==> src/rtl/core_pkg.sv <==
// Shared definitions for the fetch/decode stage and the register file.
package core_pkg;

    localparam int unsigned WORD_W    = 16;
    localparam int unsigned OPC_W     = 4;
    localparam int unsigned REG_IDX_W = 3;
    localparam int unsigned FUNC_W    = 3;

    // Instruction field bit positions (LSB of each field)
    localparam int unsigned OPC_LSB  = 12;
    localparam int unsigned Y_LSB    = 9;
    localparam int unsigned A_LSB    = 6;
    localparam int unsigned B_LSB    = 3;
    localparam int unsigned FUNC_LSB = 0;

    localparam logic [WORD_W-1:0] PC_RESET_DEF    = 16'h0000;
    localparam logic [OPC_W-1:0]  IMM_OPCODE_DEF  = 4'hF;
    localparam logic [OPC_W-1:0]  HALT_OPCODE_DEF = 4'hE;

    typedef enum logic [1:0] {
        ST_FETCH     = 2'd0,
        ST_FETCH_IMM = 2'd1,
        ST_HOLD      = 2'd2,
        ST_HALT      = 2'd3
    } fetch_state_t;

endpackage

==> src/rtl/instr_fields.sv <==
// Combinational slicer: instruction word -> opcode / register indices / function.
module instr_fields
    import core_pkg::*;
(
    input  logic [WORD_W-1:0]    i_word,
    output logic [OPC_W-1:0]     o_opcode_c,
    output logic [REG_IDX_W-1:0] o_yindex_c,
    output logic [REG_IDX_W-1:0] o_aindex_c,
    output logic [REG_IDX_W-1:0] o_bindex_c,
    output logic [FUNC_W-1:0]    o_func_c
);

    assign o_opcode_c = i_word[OPC_LSB  +: OPC_W];
    assign o_yindex_c = i_word[Y_LSB    +: REG_IDX_W];
    assign o_aindex_c = i_word[A_LSB    +: REG_IDX_W];
    assign o_bindex_c = i_word[B_LSB    +: REG_IDX_W];
    assign o_func_c   = i_word[FUNC_LSB +: FUNC_W];

endmodule

==> src/rtl/fetch_decode.sv <==
// Fetch/decode stage: fetches words over req/ack, assembles immediates,
// and holds one decoded instruction for the downstream valid/ready handshake.
module fetch_decode
    import core_pkg::*;
#(
    parameter logic [WORD_W-1:0] RESET_PC    = PC_RESET_DEF,
    parameter logic [OPC_W-1:0]  IMM_OPCODE  = IMM_OPCODE_DEF,
    parameter logic [OPC_W-1:0]  HALT_OPCODE = HALT_OPCODE_DEF
)
(
    input  logic                 CLK,
    input  logic                 RST_N,
    output logic                 mem_req,
    output logic [WORD_W-1:0]    mem_addr,
    input  logic                 mem_ack,
    input  logic [WORD_W-1:0]    mem_data,
    input  logic                 br_en,
    input  logic [WORD_W-1:0]    br_target,
    output logic                 dec_valid,
    input  logic                 dec_ready,
    output logic [OPC_W-1:0]     dec_opcode,
    output logic [REG_IDX_W-1:0] dec_yindex,
    output logic [REG_IDX_W-1:0] dec_aindex,
    output logic [REG_IDX_W-1:0] dec_bindex,
    output logic [FUNC_W-1:0]    dec_func,
    output logic [WORD_W-1:0]    dec_imm,
    output logic                 dec_imm_en,
    output logic [WORD_W-1:0]    dec_pc,
    output logic                 halted
);

    fetch_state_t r_state, w_state_nxt;

    logic [WORD_W-1:0]    r_pc, w_pc_nxt;
    logic [WORD_W-1:0]    r_addr, w_addr_nxt;
    logic                 r_req, w_req_nxt;
    logic                 r_flush, w_flush_nxt;
    logic                 r_valid, w_valid_nxt;
    logic                 r_halted, w_halted_nxt;
    logic                 w_ack;
    logic                 w_load_word;
    logic                 w_load_imm;

    logic [OPC_W-1:0]     r_opcode;
    logic [REG_IDX_W-1:0] r_yindex, r_aindex, r_bindex;
    logic [FUNC_W-1:0]    r_func;
    logic [WORD_W-1:0]    r_imm, r_dpc;
    logic                 r_imm_en;

    logic [OPC_W-1:0]     w_opcode;
    logic [REG_IDX_W-1:0] w_yindex, w_aindex, w_bindex;
    logic [FUNC_W-1:0]    w_func;

    instr_fields u_fields (
        .i_word     (mem_data),
        .o_opcode_c (w_opcode),
        .o_yindex_c (w_yindex),
        .o_aindex_c (w_aindex),
        .o_bindex_c (w_bindex),
        .o_func_c   (w_func)
    );

    // Next-state, PC, flush and registered-output decode
    always_comb begin
        w_state_nxt = r_state;
        w_pc_nxt    = r_pc;
        w_flush_nxt = r_flush;
        w_load_word = 1'b0;
        w_load_imm  = 1'b0;
        w_ack       = mem_ack && r_req;

        case (r_state)
            ST_FETCH: begin
                if (w_ack) begin
                    if (r_flush) begin
                        w_flush_nxt = 1'b0;
                    end else begin
                        w_load_word = 1'b1;
                        w_pc_nxt    = r_pc + 16'd1;
                        w_state_nxt = (w_opcode == IMM_OPCODE) ? ST_FETCH_IMM : ST_HOLD;
                    end
                end
            end
            ST_FETCH_IMM: begin
                if (w_ack) begin
                    w_load_imm  = 1'b1;
                    w_pc_nxt    = r_pc + 16'd1;
                    w_state_nxt = ST_HOLD;
                end
            end
            ST_HOLD: begin
                if (dec_ready) begin
                    w_state_nxt = (r_opcode == HALT_OPCODE) ? ST_HALT : ST_FETCH;
                end
            end
            ST_HALT: begin
                w_state_nxt = ST_HALT;
            end
            default: begin
                w_state_nxt = ST_FETCH;
            end
        endcase

        // Redirect overrides everything; an unacked request must still drain
        if (br_en && (r_state != ST_HALT)) begin
            w_pc_nxt    = br_target;
            w_state_nxt = ST_FETCH;
            w_load_word = 1'b0;
            w_load_imm  = 1'b0;
            w_flush_nxt = r_req && !w_ack;
        end

        w_req_nxt    = (w_state_nxt == ST_FETCH) || (w_state_nxt == ST_FETCH_IMM);
        w_valid_nxt  = (w_state_nxt == ST_HOLD);
        w_halted_nxt = (w_state_nxt == ST_HALT);
        // Address is frozen while a request is outstanding
        w_addr_nxt   = (!r_req || w_ack) ? w_pc_nxt : r_addr;
    end

    // State, PC and handshake registers
    always_ff @(posedge CLK or negedge RST_N) begin
        if (!RST_N) begin
            r_state  <= ST_FETCH;
            r_pc     <= RESET_PC;
            r_addr   <= RESET_PC;
            r_req    <= 1'b0;
            r_flush  <= 1'b0;
            r_valid  <= 1'b0;
            r_halted <= 1'b0;
        end else begin
            r_state  <= w_state_nxt;
            r_pc     <= w_pc_nxt;
            r_addr   <= w_addr_nxt;
            r_req    <= w_req_nxt;
            r_flush  <= w_flush_nxt;
            r_valid  <= w_valid_nxt;
            r_halted <= w_halted_nxt;
        end
    end

    // Decoded-instruction holding registers
    always_ff @(posedge CLK or negedge RST_N) begin
        if (!RST_N) begin
            r_opcode <= '0;
            r_yindex <= '0;
            r_aindex <= '0;
            r_bindex <= '0;
            r_func   <= '0;
            r_imm    <= '0;
            r_imm_en <= 1'b0;
            r_dpc    <= '0;
        end else if (w_load_word) begin
            r_opcode <= w_opcode;
            r_yindex <= w_yindex;
            r_aindex <= w_aindex;
            r_bindex <= w_bindex;
            r_func   <= w_func;
            r_imm    <= '0;
            r_imm_en <= 1'b0;
            r_dpc    <= r_addr;
        end else if (w_load_imm) begin
            r_imm    <= mem_data;
            r_imm_en <= 1'b1;
        end
    end

    assign mem_req    = r_req;
    assign mem_addr   = r_addr;
    assign dec_valid  = r_valid;
    assign halted     = r_halted;
    assign dec_opcode = r_opcode;
    assign dec_yindex = r_yindex;
    assign dec_aindex = r_aindex;
    assign dec_bindex = r_bindex;
    assign dec_func   = r_func;
    assign dec_imm    = r_imm;
    assign dec_imm_en = r_imm_en;
    assign dec_pc     = r_dpc;

endmodule

==> config.mk <==
export PLATFORM = ihp-sg13g2
export DESIGN_NAME = fetch_decode
export DESIGN_NICKNAME = d
export VERILOG_FILES = /design/src/rtl/core_pkg.sv /design/src/rtl/instr_fields.sv /design/src/rtl/fetch_decode.sv
export SDC_FILE = /design/constraint.sdc
export NUM_CORES = 1
export LEC_CHECK = 0
export ABC_CLOCK_PERIOD_IN_PS = 1300
export BUFFER_PORTS_ARGS = -buffer_cell sg13g2_buf_2
export CAP_MARGIN = 30
export CORE_UTILIZATION = 49
export DETAILED_ROUTE_END_ITERATION = 10
export GPL_TIMING_DRIVEN = 0
export PLACE_DENSITY = 0.78
export SLEW_MARGIN = 30
export SYNTH_ARGS = -nofsm -noshare
export SYNTH_HDL_FRONTEND = slang
export SYNTH_SLANG_ARGS = --single-unit
==> constraint.sdc <==
create_clock -name CLK -period 1.3 [get_ports CLK]
set_clock_uncertainty 0.15 [all_clocks]
set_input_delay 0.13 -clock CLK [delete_from_list [all_inputs] [get_ports CLK]]
set_output_delay 0.13 -clock CLK [all_outputs]
set_load 0.005 [all_outputs]
=== Word level (Yosys, flattened, before mapping) ===
Index checks and enable logic that the tools add are counted.
W data, S select, Z words.

* Flip-flop bits (word level): 87
* Latch bits: 0
* Bits in writable memories: 0
* Bits in read-only memories: 0
* Bits of input ports: 37
* Logic and storage cells: 65
* Memories kept: 0

* Add/subtract/negate cells: 1
* $mul: 0
* Div/mod/pow operators: 0
* Magnitude comparators: 0
* Equal/unequal tests: 9
* Shifts and indexed selects: 0
* Multiplexer cells: 27
* Bitwise operators: 0
* Reduce and logical (&&, ||, !) cells: 13

{| class="wikitable"
|+ Operator list
! kind !! number
|-
| $mux W16 || 6
|-
| $pmux W16 S2 || 1
|-
| $add A16 B1 Y16 const B || 1
|-
| $mux W2 || 7
|-
| $mux W1 || 12
|-
| $eq A2 B2 Y1 const B || 4
|-
| $eq A4 B4 Y1 const B || 2
|-
| $pmux W2 S4 || 1
|-
| $reduce_bool A2 Y1 || 3
|-
| $eq A2 B1 Y1 const B || 2
|-
| $logic_not A2 Y1 || 2
|-
| $logic_and A1 B1 Y1 || 3
|-
| $logic_not A1 Y1 || 2
|-
| $logic_or A1 B1 Y1 || 2
|-
| $ne A2 B2 Y1 const B || 1
|-
| $reduce_and A2 Y1 || 1
|}

=== Longest topological paths before layout ===
Gate-level depths: netlist (run 1).

* Word-level depth: 8
* Mapped depth: 7

=== Cells and area by module ===
A second synthesis (run 1) with hierarchy kept.

* Cell total of the unflattened synthesis: 436
* Area total of the unflattened synthesis: 7758.3 um2

{| class="wikitable"
|+ Modules (own cells, without submodules)
! module !! instances !! cells an instance !! area an instance (um2) !! sequential area each (um2)
|-
| fetch_decode || 1 || 420 || 7642.2 || 4262.0
|-
| instr_fields || 1 || 16 || 116.1 || 0.0
|}

=== Worst setup path before layout (run 1) ===
Ideal clock, no wire load.

* Path kind: register to register
* Start point: register r_pc[2]
* End point: register r_pc[12]
* Setup time: 0.119 ns
* Arrival: 0.964 ns
* Setup slack: 0.067 ns
* Cell stages (with the launch flop): 7
* Buffers on the path: 2
* Period minus slack after synthesis: 1.233 ns
* Path through: dfrbpq_1 nand3_1 or4_1 buf_4 buf_8 or4_1 nand3_1

* Longest elaborated chain between the ends: 5
* Elaborated cells on any way between the ends: 6

{| class="wikitable"
|+ Ends and longest elaborated chain
! what !! line !! source
|-
| start: declaration || fetch_decode.sv:34 || <nowiki>logic [WORD_W-1:0] r_pc, w_pc_nxt;</nowiki>
|-
| start signal: assignment || fetch_decode.sv:132 || <nowiki>r_pc <= w_pc_nxt;</nowiki>
|-
| $add A16 B1 Y16 (*) || fetch_decode.sv:79, fetch_decode.sv:87 ||
|-
| $mux W16 || fetch_decode.sv:75 || <nowiki>if (r_flush) begin</nowiki>
|-
| $mux W16 || fetch_decode.sv:74 || <nowiki>if (w_ack) begin</nowiki>
|-
| $pmux W16 S2 (*) || fetch_decode.sv:72 || <nowiki>case (r_state)</nowiki>
|-
| $mux W16 (*) || fetch_decode.sv:105 || <nowiki>if (br_en && (r_state != ST_HALT)) begin</nowiki>
|-
| named net w_pc_nxt[12] || fetch_decode.sv:34 ||
|}

The timed path passes the listed nets; every way through them passes the cells marked *.
A chain may end at the register's enable or synchronous reset.

=== Worst setup path after layout (run 1) ===
* Start point: register r_req (netlist: mem_req)
* End point: register r_addr[6] (netlist: mem_addr[6])

* Longest elaborated chain between the ends: 4
* Elaborated cells on any way between the ends: 7

{| class="wikitable"
|+ Ends and longest elaborated chain
! what !! line !! source
|-
| start: declaration || fetch_decode.sv:36 || <nowiki>logic r_req, w_req_nxt;</nowiki>
|-
| start signal: assignment || fetch_decode.sv:134 || <nowiki>r_req <= w_req_nxt;</nowiki>
|-
| $logic_and A1 B1 Y1 || fetch_decode.sv:70 || <nowiki>w_ack = mem_ack && r_req;</nowiki>
|-
| $mux W16, on equally long branches || fetch_decode.sv:85, fetch_decode.sv:74 ||
|-
| $pmux W16 S2 || fetch_decode.sv:72 ||
|-
| $mux W16 || fetch_decode.sv:105 ||
|-
| end signal: assignment || fetch_decode.sv:133 || <nowiki>r_addr <= w_addr_nxt;</nowiki>
|-
| end: declaration || fetch_decode.sv:35 || <nowiki>logic [WORD_W-1:0] r_addr, w_addr_nxt;</nowiki>
|}

Parallel ways exist; a longest one is shown, timed or not.

==> reports/results.txt, run 1 <==
The repair_antennas step left the layout with diodes totalling 0. Global routing finished with a remaining overflow of 0. The run gives 0 as the well-tap cell count.

The initial cell density of the core was 50.9%; the routed length per placed instance was 35.4 µm. The count of buffers added on input and output ports is 104. The number of global-route vias before repair is 4317, and the horizontal die dimension is 160 µm. The critical path starts at mem_req.

The tools report the category of the worst setup path capture point as a flop. Setup repair after global routing could not meet its margin everywhere. The pin count of the biggest net entering global routing was 17. After synthesis, the most frequently instantiated cells are dfrbpq_1 (87), mux2_1 (32), nand2_1 (30), nand3_1 (27), o21ai_1 (24).

The portion of the clock cycle consumed by the worst path in the final layout was 114%; the violation count after the first detailed-routing iteration was 525. Clock-pin slew was measured on the worst setup and hold paths at 0.04 ns. The tools report the number of nets in the synthesized netlist as 446. The final-report max-slew violation count was 0. The tree is rooted in a buf_4.

The run gives 4 as the first-pass iteration count of the detailed router. Type of the setup path with the least slack: reg2reg. The core region is 15100 µm². The logs give 10.7 mV for the worst vdd rail ir drop and 0 for the number of antenna violations at the first check in global routing.

STA puts the critical path data arrival time at 1.52 ns. The average vias per placed instance came out at 7.11. The final reports fail on max-fanout violations, negative setup slack. The data required time at the worst endpoint is 1.34 ns, and the proportion of layout cells with a drive suffix above 1 is 30.5%.

After routing, the total negative slack on setup checks comes to -4.95 ns. The residual antenna-violating net count after detailed routing is 0. The combined global-route utilization of all metal layers is 10.9%, and the total clock sinks is 87. The tools report the upper clock frequency limit as 675 MHz. TritonCTS built the clock tree. The library cell occupying the most area in the post-synthesis netlist was dfrbpq_1. At the end of routability-driven placement, the weighted congestion stood at 0.487.

In this run the worst path has a maximum fanout of 6. The share of synthesized area in the top cell type comes to 55.5%. Setup violations remaining at the end of the flow were counted as 73. For this design the ratio of total power to cell area is 756 nW/µm². The logs give -0.181 ns for the worst setup margin and 0 for the number of failing hold endpoints at the final stage.

The Yosys warning count was 1. The flip-flop and latch count after synthesis came out at 87. After layout, the minimum clock period comes to 1.48 ns. The number of cells on the worst reg-to-reg path works out to 6. The flow ran to the end, but the final reports show violations. The routed layout has 4681 vias. After floorplanning, the core was divided into 32 placement rows. The worst-margin pin slew works out to 0.285 ns. The HPWL after detailed placement is 14200 µm.

The synthesized cell area was 7680 µm²; the detailed-route wire length was 23300 µm. Following the worst setup path forward leads to its endpoint at mem_addr[6]. The die covers 25700 µm². The cell count after synthesis was 409.

By instance count, the leading cell after synthesis is dfrbpq_1. The H-tree was split into 4 levels. Startpoint of the lowest-slack register-to-register path: mem_req.

The relative slew slack is 88.7%, and the average instance area after synthesis is 18.8 µm². Max-fanout violation count: 1. STA classifies the critical path startpoint as a flop. During I/O placement, the number of pins put on the boundary was 105. In this run the deepest clock path goes through 2 buffers. The analysis attributes to cell leakage a power of 364 nW. The number of clock buffers inserted by TritonCTS is 17, and the die extent in y is 160 µm.

Summing the sequential cell areas from Yosys gives 55.5% of the chip area. The worst flop-to-flop path endpoint is mem_addr[6]. In the post-synthesis netlist, the biggest area contributors are dfrbpq_1 (56%), mux2_1 (7.6%), nand3_1 (3.2%). Setup slack on the worst reg-to-reg path comes out at -0.18 ns.

After layout, the design draws a total of 0.00834 W. The min-delay analysis places its worst path in the category in2async. Cells fill 73.1% of the core in the end. The dominant register cell in the synthesized netlist was dfrbpq_1. The residual DRC count is 0. The tools report the number of max-capacitance violations reported as 0.

The first global-routing pass estimated 31500 µm of wire. Synthesis instantiated 31 different standard cells from the library. From synthesis to final layout, the design area changed by 43.7%.

Clock latency on the worst-skew pair: 0.34 ns. The net count of the finished layout is 688.
==> what timing repair did <==
action / 4_1_cts / 5_1_grt
hold buffers: 34 / 1
hold endpoints to repair: 65 / 1
endpoints found under the setup margin: 83 / 76
cloned: 0 / 0
resized for setup: 84 / 37
setup buffers: 24 / 19
pin swaps: 45 / 38
==> cells by family (layout without fill, tap and decap cells) <==
| group | Yosys count | after routing | share of synthesized area [%] |
|---|---|---|---|
| and+or+nand+nor | 156 | 156 | 19.8 |
| DFF | 87 | 87 | 55.5 |
| AOI/OAI and AO/OA | 81 | 81 | 11.6 |
| buffers and inverters | 50 | 299 | 4.89 |
| muxes | 32 | 32 | 7.56 |
| xor gates and xnor gates | 3 | 3 | 0.567 |
==> critical path, stage by stage, from the launching register on <==
cell      delay, ns
dfrbpq_2       0.21
nand3b_1       0.14
buf_4          0.13
buf_8          0.08
nor4_2         0.26
xnor2_1        0.19
a221oi_1       0.17
==> registers in the layout, indices dropped and copies added (netlist names), 2 cells and up <==
register,flops
dec_imm,16
dec_pc,16
mem_addr,16
r_pc,16
dec_opcode,4
dec_aindex,3
dec_bindex,3
dec_func,3
dec_yindex,3
r_state,2
==> power breakdown <==
part,internal [W],switching [W]
clock network,0.000950,0.000729
logic,0.00102,0.000766
registers,0.00457,0.000302
total,0.00654,0.00180
==> stage by stage <==
step	cells	cell area (µm²)	setup WS, ns	hold WS (ns)
6_report	658	11000	-0.181	0.0225
5_1_grt	658	11000	-0.241	0.0264
4_1_cts	640	10700	-0.0663	0.00899
3_5_place_dp	556	8930	-0.435	0.152
3_3_place_gp	513	8620	-0.295	0.145
2_1_floorplan	409	7680	0.0673	0.0756
==> worst min-delay path by stage <==
stage / to / slack [ns] / depth (start not counted)
after global routing: r_pc[13] / 0.03 / 2
after CTS: dec_opcode[1] / 0.009 / 2
final: r_pc[6] / 0.02 / 2
after floorplan: dec_aindex[0] / 0.08 / 0
after detailed placement: r_pc[2] / 0.15 / 3
after global placement: dec_imm_en / 0.15 / 2
==> cells in the final DEF, fill, tap and decap left out, drive strengths merged <==
master       netlist  final
a22oi             12     12
dfrbpq            87     87
and4               2      2
and3               2      2
nand3b             4      4
o21ai             24     24
nor2b             20     20
or3                3      3
nor3              11     11
a221oi            14     14
or4               15     15
or2                5      5
nand4              4      4
mux2              32     32
a21oi             14     14
dlygate4sd3        0     35
and2              12     12
nand3             27     27
nor2               7      7
nor4              10     10
nand2b             4      4
xnor2              3      3
a21o              17     17
inv               22     31
buf               28    233
nand2             30     30
==> layout make-up <==
class	count	area, µm²
buffer	27	421
clock buffer	17	392
clock inverter	9	49.0
fill	594	4060
inverter	22	120
multi-input combinational	272	3160
sequential	87	4280
timing repair buffer	224	2610
==> routing by layer <==
layer	routed length, µm	GRT usage [%]
Metal3	9170	15.1
Metal2	11300	29.2
Metal5	113	0
Metal4	2700	0.988
Note: power is estimated with default switching activity, not from simulation.
==> run 2, diff against run 1 <==
- ABC_CLOCK_PERIOD_IN_PS: 1300 -> 1590
- CORE_UTILIZATION: 49 -> 54
- PLACE_DENSITY: 0.78 -> 0.81
- clock period: 1.3 -> 1.59 ns (I/O delays scaled with it)
==> run 2 against run 1 <==
- the run ends with max-fanout violations unresolved
- fmax down 5.1%
- global-route usage down 0.32 points
- non-clock buffer count down 34
- final cell count down 5.2%
- final area down 8.7%
- worst hold slack better by 0.043 ns
- via count down 12%
- first-iteration DRC count down 42%
- register-to-register slack better by 0.21 ns
- critical endpoint is now dec_imm[4]
==> reports/results.txt, run 2 (synthesized netlist as in run 1, its figures left out) <==
The number of buffers added on ports is 104 (unchanged), and the final critical-path required period is 1.56 ns (+0.0794 ns). The critical path is of the reg2reg type. For the max-fanout violation count, the log shows 1 (unchanged). The startpoint identified for the worst register-to-register timing path is mem_req. The arrival time at the worst endpoint was 1.64 ns (+0.12 ns); the clock latency on the worst-skew pair was 0.35 ns (about the same). The critical-path maximum fanout was 8 (+2). The initial cell density of the core is 55.3% (+4.4 points). The startpoint identified for the worst hold timing path is br_en.

The library cell used most frequently in the layout, excluding fill and tap cells, is buf_2. Power density relative to cell area: 657 nW/µm² (-13%). The filler-free cell count of the finished design is 624 (-5.2%), and the average vias per placed instance is 6.63 (-6.9%). The horizontal die dimension works out to 154 µm (-3.7%). TritonCTS built the clock tree. The violation count after the first detailed-routing iteration came out at 306 (-42%). The worst-path cell with the longest stage delay was dfrbpq_2. The tools report the overall overflow remaining after global route as 0 (unchanged).

The tools report the first-pass iteration count of the detailed router as 5 (+1). The total leakage power is 322 nW (-11%). For the register-to-register setup slack, the log shows 0.03 ns (+0.21 ns). Type of the most critical hold path: in2reg. The logs give 0 (unchanged) for the residual DRC count and 17 (unchanged) for the number of clock buffers inserted by TritonCTS. The run finished, with violations left. The run gives 0 (unchanged) as the number of failing hold endpoints at the final stage.

The tools report the number of primary I/O pins as 105 (unchanged). The worst-margin pin slew is 0.302 ns (+0.0176 ns). The top cell types in the final layout, fill and taps aside, are buf_2 (121), dfrbpq_1 (82), buf_1 (52), dlygate4sd3_1 (33), mux2_1 (32). The total via count after detailed routing was 4134 (-12%).

The number of max-capacitance violations reported is 0 (unchanged), and the synthesis-to-finish area growth is 31.2%. The pin count of the biggest net entering global routing was 17 (unchanged). The run gives 654 (-4.9%) as the final net count.

The routed length per placed instance is 30.0 µm (-15%), and the upper clock frequency limit is 641 MHz (-5.1%). The wire length of the first global-routing pass came out at 28200 µm (-11%). The total clock sinks was 87 (unchanged). The tools report the worst setup margin as 0.0299 ns (+0.211 ns). The number of buffers and inverters on the critical path was 6 (+4). The number of setup violations in the final report was 0 (-100%); the filler cell count was 595 (+0.17%).

The checks that failed: max-fanout violations. The run gives 0 (unchanged) as the final-report max-slew violation count. Category of the worst setup path capture point: a flop. For the final weighted congestion in routability-driven placement, the log shows 0.495 (+1.6%).

The post-placement cell count was 555 (-0.18%); the number of cell rows was 31 (-3.1%). The tools report the number of global-route vias before repair as 4126 (-4.4%). The tools report the maximum count of clock buffers along a single path as 2 (unchanged). The logs give 0 (unchanged) for the antenna cell count and 23800 µm² (-7.3%) for the area of the die.

The core area was 13900 µm² (-8.0%); the worst setup slack after placement was -0.294 ns (+0.141 ns). The most critical setup path has its startpoint at mem_req. The tools report the combined global-route utilization of all metal layers as 10.6% (-0.32 points). Traced cell by cell, the critical path runs through nand3b_1 -> buf_4 -> buf_4 -> nor3_2 -> buf_2 -> buf_8 -> buf_8 -> buf_4 -> nor2b_1 -> a21o_1. The residual antenna-violating net count after detailed routing is 0 (unchanged), and the half-perimeter wire length after detailed placement is 13400 µm (-5.4%). The root buffer cell chosen for the clock tree is buf_4.

The startpoint kind of the worst setup timing path is a flop. The dominant delay contributor by cell family on the critical path was buffers and inverters. The overall power after layout came out at 0.00661 W (-21%). The tools report the number of antenna violations at the first check in global routing as 0 (unchanged). The CTS H-tree depth was 4 (unchanged); the relative slew slack was 88.0% (-0.70 points).

The utilization of the core after routing was 72.5% (-0.58 points). The largest incremental delay on the critical path was 0.22 ns (-0.04 ns); the data required time at the worst endpoint was 1.67 ns (+0.33 ns). The portion of the clock cycle consumed by the worst path in the final layout came out at 98.1% (-16 points).

The well-tap cell count is 0 (unchanged), and the proportion of layout cells with a drive suffix above 1 is 25.2% (-5.4 points). The detailed-route wire length is 18700 µm (-20%), and the post-route setup TNS is 0 ns (+4.95 ns). The clock transition time at the flip-flop clock pins of the worst setup and hold paths was 0.04 ns (about the same). The die extent in y came out at 154 µm (-3.7%). The tools report the worst vdd rail ir drop as 7.64 mV (-28%). By instance count, the cell type seen most on the critical path is buf_4.
[run 2: repair_timing]
action / CTS / global route
hold buffers: 33 / 0
pin swaps: 2 / 7
endpoints found under the hold margin: 64 / 0
resized for setup: 15 / 14
setup buffers: 3 / 7
endpoints found under the setup margin: 51 / 51
[run 2: final cells by class]
class                           instances  area, µm²  area share (%)
Sequential cell                        87       4270            42.4
Multi-Input combinational cell        272       3040            30.2
Timing Repair Buffer                  189       1930            19.2
Clock buffer                           17        392            3.89
Buffer                                 28        270            2.68
Inverter                               22        120            1.19
Clock inverter                          9       49.0           0.486
[run 2: worst reg2reg max path: stages, from the launching register on]
cell      delay [ns]
dfrbpq_2        0.22
nand3b_1        0.14
buf_4           0.12
buf_4           0.10
nor3_2          0.14
buf_2           0.13
buf_8           0.09
buf_8           0.08
buf_4           0.11
nor2b_1         0.05
a21o_1          0.12
[run 2: worst paths after layout]
path	cells past startpoint	end
worst max-delay path	10	dec_imm[4]
worst min-delay path	4	r_pc[0]
worst max register to register	10	dec_imm[4]
worst min register to register	2	mem_addr[0]
max in group asynchronous	5	dec_imm[13]
min in group asynchronous	3	r_pc[5]
[run 2: power breakdown]
| group | total [W] | switching [W] | internal (W) |
|---|---|---|---|
| clock | 0.00137 | 0.000595 | 0.000777 |
| combinational | 0.00128 | 0.000536 | 0.000745 |
| sequential | 0.00396 | 0.000230 | 0.00373 |
[run 2: stage by stage]
step / cell area [µm²] / hold WS (ns)
floorplan: 7680 / 0.105
global placement: 8620 / 0.143
detailed placement: 8930 / 0.143
CTS: 9960 / 0.0488
global route: 10100 / 0.0626
finish: 10100 / 0.0654
[run 2: metal layers]
metal / share of wire [%] / GRT usage, % / wire, µm
Metal3: 43 / 16.2 / 8030
Metal2: 50 / 27.0 / 9350
Metal5: 0.43 / 0.180 / 80
Metal4: 6.7 / 0.135 / 1260
